## config.mk

```make
export PLATFORM = ihp-sg13g2
export DESIGN_NAME = instr_fetch_unit
export DESIGN_NICKNAME = d
export VERILOG_FILES = /design/src/rtl/instr_fetch_unit.sv
export SDC_FILE = /design/constraint.sdc
export NUM_CORES = 1
export LEC_CHECK = 0
export BUFFER_PORTS_ARGS = -buffer_cell sg13g2_buf_4
export CAP_MARGIN = 20
export CORE_MARGIN = 35
export CORE_UTILIZATION = 51
export CTS_CLUSTER_SIZE = 7
export DETAILED_ROUTE_END_ITERATION = 12
export PLACE_DENSITY_LB_ADDON = 0.1
export SLEW_MARGIN = 20
export SYNTH_ARGS = -nofsm -noshare
export SYNTH_HDL_FRONTEND = slang
export SYNTH_SLANG_ARGS = --single-unit
```

## constraint.sdc

```tcl
create_clock -name clk_i -period 1.59 [get_ports clk_i]
set_input_delay 0.318 -clock clk_i [delete_from_list [all_inputs] [get_ports clk_i]]
set_output_delay 0.318 -clock clk_i [all_outputs]
set_load 0.1 [all_outputs]
```

## src/rtl/instr_fetch_unit.sv

```systemverilog
// Instruction fetch sequencer for the 8080 core: reads opcode plus 0-2 immediate
// bytes at the PC, pulses the PC increment per byte, and hands the instruction on.
module instr_fetch_unit #(
  parameter int PC_SETTLE = 1,
  parameter int ADDR_W    = 16,
  parameter int DATA_W    = 8
) (
  input  logic                  clk_i,
  input  logic                  rst_ni,
  input  logic                  start_i,
  input  logic                  flush_i,
  input  logic [ADDR_W-1:0]     pc_addr_i,
  output logic                  pc_inc_o,
  output logic [ADDR_W-1:0]     mem_addr_o,
  output logic                  mem_rd_o,
  input  logic                  mem_ready_i,
  input  logic [DATA_W-1:0]     mem_data_i,
  output logic [DATA_W-1:0]     opcode_o,
  output logic [2*DATA_W-1:0]   imm_o,
  output logic [1:0]            len_o,
  output logic                  instr_valid_o,
  input  logic                  instr_ack_i,
  output logic                  busy_o
);

  typedef enum logic [2:0] {
    IDLE,
    FETCH,
    INC,
    SETTLE,
    DONE
  } state_e;

  localparam logic [1:0] SETTLE_LAST = 2'(PC_SETTLE - 1);

  state_e      state_q;
  state_e      state_d;
  logic [1:0]  byte_idx_q;
  logic [1:0]  settle_cnt_q;
  logic        start_fetch;
  logic        byte_done;
  logic        next_byte;
  logic        more_bytes;
  logic [2:0]  next_count;
  logic [1:0]  decoded_len;

  // 8080 instruction length from the opcode alone
  function automatic logic [1:0] decode_len(input logic [7:0] op);
    logic [1:0] len;
    len = 2'd1;
    if (((op & 8'hCF) == 8'h01) || (op == 8'h22) || (op == 8'h2A) ||
        (op == 8'h32) || (op == 8'h3A) || ((op & 8'hC7) == 8'hC2) ||
        (op == 8'hC3) || (op == 8'hCB) || ((op & 8'hC7) == 8'hC4) ||
        (op == 8'hCD) || (op == 8'hDD) || (op == 8'hED) || (op == 8'hFD)) begin
      len = 2'd3;
    end else if (((op & 8'hC7) == 8'h06) || ((op & 8'hC7) == 8'hC6) ||
                 (op == 8'hD3) || (op == 8'hDB)) begin
      len = 2'd2;
    end
    return len;
  endfunction

  assign decoded_len = decode_len(mem_data_i[7:0]);
  assign next_count  = {1'b0, byte_idx_q} + 3'd1;
  assign more_bytes  = next_count < {1'b0, len_o};

  always_ff @(posedge clk_i or negedge rst_ni) begin
    if (!rst_ni) begin
      state_q <= IDLE;
    end else begin
      state_q <= state_d;
    end
  end

  // Flush overrides every transition; the strobes only fire on real transitions
  always_comb begin
    state_d     = state_q;
    start_fetch = 1'b0;
    byte_done   = 1'b0;
    next_byte   = 1'b0;
    if (flush_i) begin
      state_d = IDLE;
    end else begin
      unique case (state_q)
        IDLE: begin
          if (start_i) begin
            state_d     = FETCH;
            start_fetch = 1'b1;
          end
        end
        FETCH: begin
          if (mem_ready_i) begin
            state_d   = INC;
            byte_done = 1'b1;
          end
        end
        INC: state_d = SETTLE;
        SETTLE: begin
          if (settle_cnt_q == SETTLE_LAST) begin
            if (more_bytes) begin
              state_d   = FETCH;
              next_byte = 1'b1;
            end else begin
              state_d = DONE;
            end
          end
        end
        DONE: begin
          if (instr_ack_i) begin
            state_d = IDLE;
          end
        end
        default: state_d = IDLE;
      endcase
    end
  end

  always_ff @(posedge clk_i or negedge rst_ni) begin
    if (!rst_ni) begin
      mem_addr_o   <= '0;
      opcode_o     <= '0;
      imm_o        <= '0;
      len_o        <= '0;
      byte_idx_q   <= '0;
      settle_cnt_q <= '0;
    end else begin
      if (start_fetch) begin
        mem_addr_o <= pc_addr_i;
        imm_o      <= '0;
        len_o      <= '0;
        byte_idx_q <= '0;
      end
      // The PC has already advanced by the time SETTLE ends
      if (next_byte) begin
        mem_addr_o <= pc_addr_i;
        byte_idx_q <= byte_idx_q + 2'd1;
      end
      if (byte_done) begin
        unique case (byte_idx_q)
          2'd0: begin
            opcode_o <= mem_data_i;
            len_o    <= decoded_len;
          end
          2'd1:    imm_o[DATA_W-1:0]        <= mem_data_i;
          default: imm_o[2*DATA_W-1:DATA_W] <= mem_data_i;
        endcase
      end
      if ((state_q == SETTLE) && (state_d == SETTLE)) begin
        settle_cnt_q <= settle_cnt_q + 2'd1;
      end else begin
        settle_cnt_q <= '0;
      end
    end
  end

  assign mem_rd_o      = (state_q == FETCH);
  assign pc_inc_o      = (state_q == INC);
  assign instr_valid_o = (state_q == DONE);
  assign busy_o        = (state_q != IDLE);

endmodule

```

==> metrics, run 1 <==
Die Ht 156.8 um; Max-Cap Viols 0; Clk Tree Root Cell buf_4; final hold viol count 0; timing-limited maximum frequency 777.0 MHz; number of max-slew violations in the final report 0; post-route cell area 0.005155 mm2; register-to-register setup slack 0.32 ns; post-CTS resize count 0; critical path data arrival time 0.97 ns; unrepaired setup endpoints after global routing false; Reg2Reg Capture Point len_o[0]; routed wire length per instance 29.73 um; worst path setup slack after routing 0.3030 ns; logic depth of the worst setup path including buffers 3; ys flop type dfrbpq_1; relative max-transition margin 91.03%; via count 1562; sum of negative setup slack 0 ns; # setup viols final 0; total number of clock tree sinks 49; PD cells 774.6 mW/mm2; Crit-path slowest cell dfrbpq_1; critical path data required time 1.27 ns; leading area contributor after synthesis dfrbpq_1; total I/O pin count 76; number of H-tree levels 3; hold slack final 0.2142 ns; area of placed instances 0.004986 mm2; Max Root-Sink Buffers 2; Diodes inserted 0; hold path cells 2; initial antenna violation count 0; tap cells 0; total global-route track usage 4.654%; actual slew at the worst max-slew pin 0.2249 ns; Via-to-Cell Ratio 5.481; pins over their fanout limit 0; number of synthesis warnings 1; number of nets in the finished design 310; clock tree from TritonCTS built; share of the synthesized area in the top cell type 62.47%; via count of the first global-routing pass 1646; worst-case hold path end point state_q[2]; FF+latch count, synth 49; hold_buf cts 0; drt pass-1 iters 4; share of final-layout standard cells stronger than drive strength 1 35.09%; hold wc startpoint flush_i; num rows 22; floorplan die area 0.02459 mm2; number of instances in the synthesized netlist 183; family of cells with the greatest summed delay on the critical path simple AND/OR/NAND/NOR gates; Critical Setup Path Class reg2out; Synth cell types 27; DR DRC count 0; Setup Fix Bufs, Post-CTS 0; maximum clock skew at final layout 0.005064 ns; top metal layer carrying routed signals Metal4; portion of the post-synthesis area used by sequential elements 62.47%; list of cells traversed by the critical path nor2_1, and2_1, buf_4; horizontal die dimension 156.8 um; Hold Crit Class in2reg; Metal4 Routed Length 31 um; remaining global-route overflow 0; Leak Pwr 167.3 nW; status finished clean; DRT Metal2 WL 4174 um; area delta synth->final 34.14%; Crit Reg-Reg Startpoint state_q[1]; kind of start point of the critical path flip-flop; pre-CTS setup slack 0.2023 ns; largest net degree at the start of global routing 9; count of buffers from port buffering 75; weighted congestion at the end of routability-driven global placement 0.5380; number of nets in the synthesized netlist 213; initial detailed-routing violation count 72; Core ar. 0.007185 mm2; Mean Syn Cell Area 21.00 um2; Buf+Inv Stages, Crit Path 1; clock buffers created by TritonCTS 9; top cells by area in the synthesized netlist dfrbpq_1, mux2_1, mux2_2; maximum cell stage delay along the critical path 0.25 ns; part of the cycle the worst path needs 80.94%; first-pass GRT wire length 12180 um; critical path peak fanout 8; maximum vdd drop 0.004244 V; Crit. End Element output port; amount of wire on Metal3 after detailed routing 4266 um; starting density of the core 53.48%; Syn Std Cell Area 0.003843 mm2; Clock transition at path regs 0.05 ns; shortest clock period the worst path allows after layout 1.287 ns; Reg2Reg Depth 6; worst-skew pair later-pin latency 0.23 ns; DP HPWL 7073 um; DRT antenna net count 0; post-detailed-routing wire length 8472 um
-- layout make-up --
type / count / area, um2
inverter: 22 / 119.8
sequential: 49 / 2400
clock buffer: 9 / 130.6
fill: 327 / 2030
multi-input combinational: 108 / 1266
timing repair buffer: 90 / 1199
clock inverter: 7 / 38.10
-- how the worst max path moves through the flow --
stage               start            end  slack [ns]
6_report       state_q[1]  instr_valid_o        0.30
5_1_grt        state_q[0]       len_o[0]        0.20
4_1_cts        state_q[0]  instr_valid_o        0.30
3_5_place_dp      flush_i  mem_addr_o[2]        0.20
3_3_place_gp      flush_i       len_o[0]        0.25
2_1_floorplan  state_q[1]       pc_inc_o        0.05
-- cell families after synthesis --
group / after synthesis / synth area share, %
buf+inv: 26 / 4.580
xor+xnor: 1 / 0.3778
simple gates: 52 / 12.75
compound gates: 30 / 7.640
mux: 25 / 12.18
flops: 49 / 62.47
-- cells in the final DEF (no fill, tap or decap) --
cell	synthesis	final
or3_2	1	1
inv_1	22	29
nor4_1	1	1
a21o_1	1	1
nor2_2	3	3
a21oi_1	6	6
mux2_2	8	8
xnor2_1	1	1
and2_1	3	3
a22oi_1	10	10
mux2_1	17	17
dfrbpq_1	49	49
nand2b_1	4	4
nor3_1	4	4
or2_2	1	1
nand3_1	5	5
nand2_1	11	11
nor2b_1	5	5
buf_4	1	84
buf_2	2	1
nor4_2	2	2
and3_1	2	2
buf_1	0	14
nor2_1	7	7
nand3b_1	1	1
or2_1	2	2
o21ai_1	13	13
-- worst register-to-register path: stages (launching register included) --
cell	delay [ns]
dfrbpq_1	0.25
nand2b_1	0.15
nor4_1	0.18
nor2b_1	0.16
buf_1	0.20
nand3_1	0.13
nor2b_1	0.09
-- state kept, by name (all words and copies together) (netlist names) --
signal / flops
imm_o: 16
byte_idx_q: 2
len_o: 2
settle_cnt_q: 2
state_q: 3
mem_addr_o: 16
opcode_o: 8
-- cells in the mapped netlist (all sizes together), types with 5 or more instances --
cell / number
nor2b: 5
nand2: 11
inv: 22
a22oi: 10
mux2: 25
dfrbpq: 49
a21oi: 6
nand3: 5
o21ai: 13
nor2: 10
-- routing by layer --
metal / global-route usage [%] / vias to the layer above
Metal1: - / 864
Metal2: 10.45 / 684
Metal3: 8.359 / 14
Metal4: 0 / 0
Metal5: 0 / -
-- metrics by stage --
| step | utilization, % | power, W | instances |
|---|---|---|---|
| 3_5_place_dp | 69.39 | 0.003545 | 269 |
| 3_3_place_gp | 69.39 | 0.003539 | 269 |
| 6_report | 71.74 | 0.003993 | 285 |
| 5_1_grt | 71.74 | 0.004115 | 285 |
| 2_1_floorplan | - | 0.003098 | 183 |
| 4_1_cts | 71.74 | 0.004033 | 285 |
-- power by group --
group	total (W)	switching, W	internal (W)
Sequential	0.00206	0.0000891	0.00197
Clock	0.000492	0.000270	0.000222
Combinational	0.00144	0.00102	0.000423
Total	0.00399	0.00138	0.00262
Note: power is estimated with default switching activity, not from simulation.
==> run 2: changes to the inputs <==
==> constraint.sdc (replaced) <==
create_clock -name clk_i -period 1.3 [get_ports clk_i]
set_input_delay 0.26 -clock clk_i [delete_from_list [all_inputs] [get_ports clk_i]]
set_output_delay 0.26 -clock clk_i [all_outputs]
set_load 0.1 [all_outputs]
==> run 2 against run 1 <==
  * Global-route usage rose by 0.093 points
  * Via count is 1.9% higher
  * Flip-flop and latch count did not move
  * First-iteration DRC count up 42%
  * Cell count rose by 0.70%
  * Final area rose by 0.74%
  * Highest routed layer unchanged
==> metrics, run 2 (same netlist as run 1, synthesis figures left out) <==
Reg2Reg Capture Point opcode_o[0]; worst setup path endpoint instr_valid_o; tap cells 0; shortest clock period the worst path allows after layout 1.213 ns; share of power burned in combinational logic 36.2%; post-CTS resize count 0; cell internal power dissipation 0.003208 W; drt pass-1 iters 4; remaining global-route overflow 0; DRT antenna net count 0; most frequent standard cell in the layout excluding fill and tap cells buf_4; sum of negative setup slack 0 ns; Max-Cap Viols 0; crit path from state_q[1]; Sw Share 34.43%; count of buffers from port buffering 75; first-pass GRT wire length 12500 um; final hold viol count 0; total global-route track usage 4.747%; Max Root-Sink Buffers 2; actual slew at the worst max-slew pin 0.2185 ns; multi-input logic area 0.001274 mm2; top flop regs imm_o (16), mem_addr_o (16), opcode_o (8); Setup Fix Bufs, Post-CTS 0; hold_buf cts 0; floorplan die area 0.02459 mm2; Clk Tree Root Cell buf_4; number of nets in the finished design 312; weighted congestion at the end of routability-driven global placement 0.5415; timing-limited maximum frequency 824.7 MHz; critical path data required time 1.04 ns; Critical Setup Path Class reg2out; largest net degree at the start of global routing 9; initial detailed-routing violation count 102; sequential standard cell area 0.002404 mm2; DR DRC count 0; status finished clean; critical path peak fanout 8; pins over their fanout limit 0; filler instances 336; PnR Total Power 0.004893 W; via count of the first global-routing pass 1754; DP HPWL 7364 um; Diodes inserted 0; starting density of the core 53.48%; kind of start point of the critical path flip-flop; Leak Pwr 162.3 nW; horizontal die dimension 156.8 um; area delta synth->final 35.13%; initial antenna violation count 0; post-route cell area 0.005193 mm2; clock tree from TritonCTS built; clock buffers created by TritonCTS 9; maximum vdd drop 0.006778 V; routed wire length per instance 30.36 um; # setup viols final 0; part of the cycle the worst path needs 93.28%; register-to-register setup slack 0.11 ns; Clock transition at path regs 0.05 ns; relative max-transition margin 91.28%; most frequent cells in the layout buf_4, dfrbpq_1, inv_1; Hold Crit Class in2reg; Core ar. 0.007185 mm2; total I/O pin count 76; number of H-tree levels 3; critical path data arrival time 0.95 ns; Die Ht 156.8 um; total number of clock tree sinks 49; Via-to-Cell Ratio 5.544; worst-skew pair later-pin latency 0.23 ns; post-detailed-routing wire length 8712 um; switching power 0.001684 W; Reg2Reg Depth 5; Crit Reg-Reg Startpoint state_q[1]; Crit. End Element output port; area of placed instances 0.005024 mm2; share of final-layout standard cells stronger than drive strength 1 37.28%; number of max-slew violations in the final report 0; power share of the clock group 12.1%; num rows 22; PD cells 942.2 mW/mm2; via count 1591; part of the total power dissipated in sequential elements 51.6%; unrepaired setup endpoints after global routing false; maximum clock skew at final layout 0.004277 ns
==> run 2: cell types whose count changed in the layout (fill, tap and decap cells not counted) <==
cell / delta
dfrbpq_1: -2
buf_4: +1
nor3_2: +1
nor3_1: -1
buf_1: -2
buf_2: +3
dfrbpq_2: +2
==> run 2: worst max-delay path: stages (launching register included) <==
cell and delay [ns]:
dfrbpq_1 0.26, nor2_1 0.15, and2_1 0.14, buf_4 0.17
==> run 2: final cells by class <==
class                   count  share of cell area, %
clock buffers               9                  2.516
clock inverters             7                 0.7338
inverters                  22                  2.306
multi-input cells         108                  24.53
repair buffers             92                  23.62
flip-flops and latches     49                  46.30
==> run 2: power by group through the flow <==
stage | combinational, W | clock [W] | sequential, W
floorplan | 0.000302 | 0 | 0.00349
CTS | 0.00180 | 0.000611 | 0.00253
global route | 0.00184 | 0.000659 | 0.00255
detailed placement | 0.00180 | 0 | 0.00255
global placement | 0.00179 | 0 | 0.00256
finish | 0.00177 | 0.000594 | 0.00253
==> run 2: stage by stage <==
stage / setup WS [ns] / util (%) / std cells / hold WS (ns)
after floorplan: 0.06181 / - / 183 / 0.2868
after global placement: 0.08408 / 69.92 / 271 / 0.2913
after detailed placement: 0.06455 / 69.92 / 271 / 0.2951
after CTS: 0.07939 / 72.27 / 287 / 0.1519
after global routing: 0.0006530 / 72.27 / 287 / 0.1416
final: 0.08740 / 72.27 / 287 / 0.1626
==> run 2: how the worst min path moves through the flow <==
stage                                from              end  slack, ns  depth (start not counted)
final                             flush_i       state_q[2]       0.16                          2
after global routing              flush_i       state_q[2]       0.14                          2
after CTS                         flush_i       state_q[2]       0.15                          2
after detailed placement         imm_o[6]         imm_o[6]       0.30                          2
after global placement          imm_o[14]        imm_o[14]       0.29                          2
after floorplan           settle_cnt_q[0]  settle_cnt_q[0]       0.29                          1
==> run 2: metal layers <==
metal,global-route usage (%),wire [um],vias to the layer above
Metal1,-,-,863
Metal2,10.58,4250,715
Metal3,8.589,4388,13
Metal4,0,73,0
Metal5,0,0,-
==> run 3: changes to the inputs <==
--- a/config.mk
+++ b/config.mk
@@ -12,6 +12,7 @@
 export CTS_CLUSTER_SIZE = 7
 export DETAILED_ROUTE_END_ITERATION = 12
 export PLACE_DENSITY_LB_ADDON = 0.1
+export RECOVER_POWER = 100
 export SLEW_MARGIN = 20
 export SYNTH_ARGS = -nofsm -noshare
 export SYNTH_HDL_FRONTEND = slang
==> run 3 against run 2 <==
  * Die area unchanged
  * Sequential power about the same
  * Critical path type unchanged
  * Critical path depth did not move
  * Count of clock-buffer cells in the layout unchanged
==> metrics, run 3 (same netlist as run 1, synthesis figures left out) <==
final hold viol count 0; hold_buf cts 0; clock buffers created by TritonCTS 9; maximum vdd drop 0.006539 V; Via-to-Cell Ratio 5.512; area delta synth->final 26.20%; Max-Cap Viols 0; Metal3 track utilization from global routing 8.589%; actual slew at the worst max-slew pin 0.4521 ns; remaining global-route overflow 0; count of buffers from port buffering 75; critical path peak fanout 8; # setup viols final 0; critical path data arrival time 0.96 ns; worst-skew pair later-pin latency 0.23 ns; Diodes inserted 0; pins over their fanout limit 0; Core ar. 0.007185 mm2; Critical Setup Path Class reg2out; most frequent cells in the layout buf_1, dfrbpq_1, buf_4; largest net degree at the start of global routing 9; family of cells with the greatest summed delay on the critical path simple AND/OR/NAND/NOR gates; most frequent standard cell in the layout excluding fill and tap cells buf_1; maximum cell stage delay along the critical path 0.26 ns; number of max-slew violations in the final report 0; Crit. End Element output port; Leak Pwr 170.6 nW; routed wire length per instance 30.36 um; Die Ht 156.8 um; DR DRC count 0; total global-route track usage 4.747%; timing-limited maximum frequency 821.2 MHz; final design utilization 67.50%; weighted congestion at the end of routability-driven global placement 0.5415; number of nets in the finished design 312; initial detailed-routing violation count 92; Cell Count Post-Placement 271; starting density of the core 53.48%; top flop regs imm_o (16), mem_addr_o (16), opcode_o (8); drt pass-1 iters 4; pre-CTS setup slack 0.06455 ns; relative max-transition margin 81.97%; Metal4 Routed Length 55 um; Setup Fix Bufs, Post-CTS 0; post-detailed-routing wire length 8712 um; first-pass GRT wire length 12500 um; GR Metal2 Demand/Resource 10.58%; num rows 22; Buf+Inv Stages, Crit Path 1; GRT Max-Usage Layer Metal2; part of the cycle the worst path needs 93.67%; worst path setup slack after routing 0.08227 ns; number of H-tree levels 3; unrepaired setup endpoints after global routing false; Clk Tree Root Cell buf_4; total I/O pin count 76; maximum clock skew at final layout 0.004133 ns; via count 1582; sum of negative setup slack 0 ns; PD cells 963.7 mW/mm2; floorplan die area 0.02459 mm2; total number of clock tree sinks 49; Metal4 layer usage reported by global route 0%; initial antenna violation count 0; clock tree from TritonCTS built; list of cells traversed by the critical path nor2_1, and2_1, buf_4; DRT Metal2 WL 4269 um; Max Root-Sink Buffers 2; via count of the first global-routing pass 1754; shortest clock period the worst path allows after layout 1.218 ns; tap cells 0; DP HPWL 7364 um; DRT antenna net count 0; Crit-path slowest cell dfrbpq_1; horizontal die dimension 156.8 um; kind of start point of the critical path flip-flop; status finished clean; post-CTS resize count 0; share of final-layout standard cells stronger than drive strength 1 20.91%; critical path data required time 1.04 ns; Clock transition at path regs 0.05 ns; Non-Filler Instances 287; Hold Crit Class in2reg; amount of wire on Metal3 after detailed routing 4387 um
==> run 3: changes by cell type in the layout (fill, tap and decap cells not counted) <==
cell    change
buf_1      +45
buf_2       +2
buf_4      -47
nor2_1      +1
nor2_2      -1
or2_1       +1
or2_2       -1
==> run 3: worst register-to-register path, stage by stage (launching register included) <==
cell and delay (ns):
dfrbpq_1 0.26, nand2b_1 0.15, nor4_1 0.18, nor2b_1 0.15, buf_2 0.16, mux2_1 0.18
==> run 3: report_power, final <==
group | internal [W] | switching [W] | total, W
Sequential | 0.00241 | 0.0000953 | 0.00251
Clock | 0.000271 | 0.000325 | 0.000596
Combinational | 0.000319 | 0.00125 | 0.00157
==> run 3: area by class of cell <==
type | count | area, um2
clock buffers | 9 | 130.6
clock inverters | 7 | 38.10
fillers | 374 | 2335
inverters | 22 | 119.8
multi-input cells | 108 | 1268
flip-flops and latches | 49 | 2404
repair buffers | 92 | 889.1
==> run 3: worst paths after layout <==
path | from | to | slack, ns | cells after the start
min | flush_i | state_q[2] | 0.16 | 2
max reg2reg | state_q[1] | opcode_o[0] | 0.11 | 5
min reg2reg | imm_o[1] | imm_o[1] | 0.30 | 2
max in group asynchronous | rst_ni | settle_cnt_q[0] | 0.54 | 3
min in group asynchronous | rst_ni | len_o[1] | 0.33 | 1
max | state_q[1] | instr_valid_o | 0.08 | 3
==> run 3: routing by layer <==
layer   vias to the layer above  share of wire (%)
Metal1                      862                  -
Metal2                      710                 49
Metal3                       10                 50
Metal4                        0               0.63
Metal5                        -                  0
==> run 3: metrics by stage <==
stage / power (W) / hold WS, ns / area (um2)
floorplan: 0.003793 / 0.2868 / 3854
global placement: 0.004350 / 0.2913 / 5024
detailed placement: 0.004356 / 0.2951 / 5024
CTS: 0.004945 / 0.1519 / 5193
global route: 0.004829 / 0.1416 / 4850
finish: 0.004674 / 0.1601 / 4850
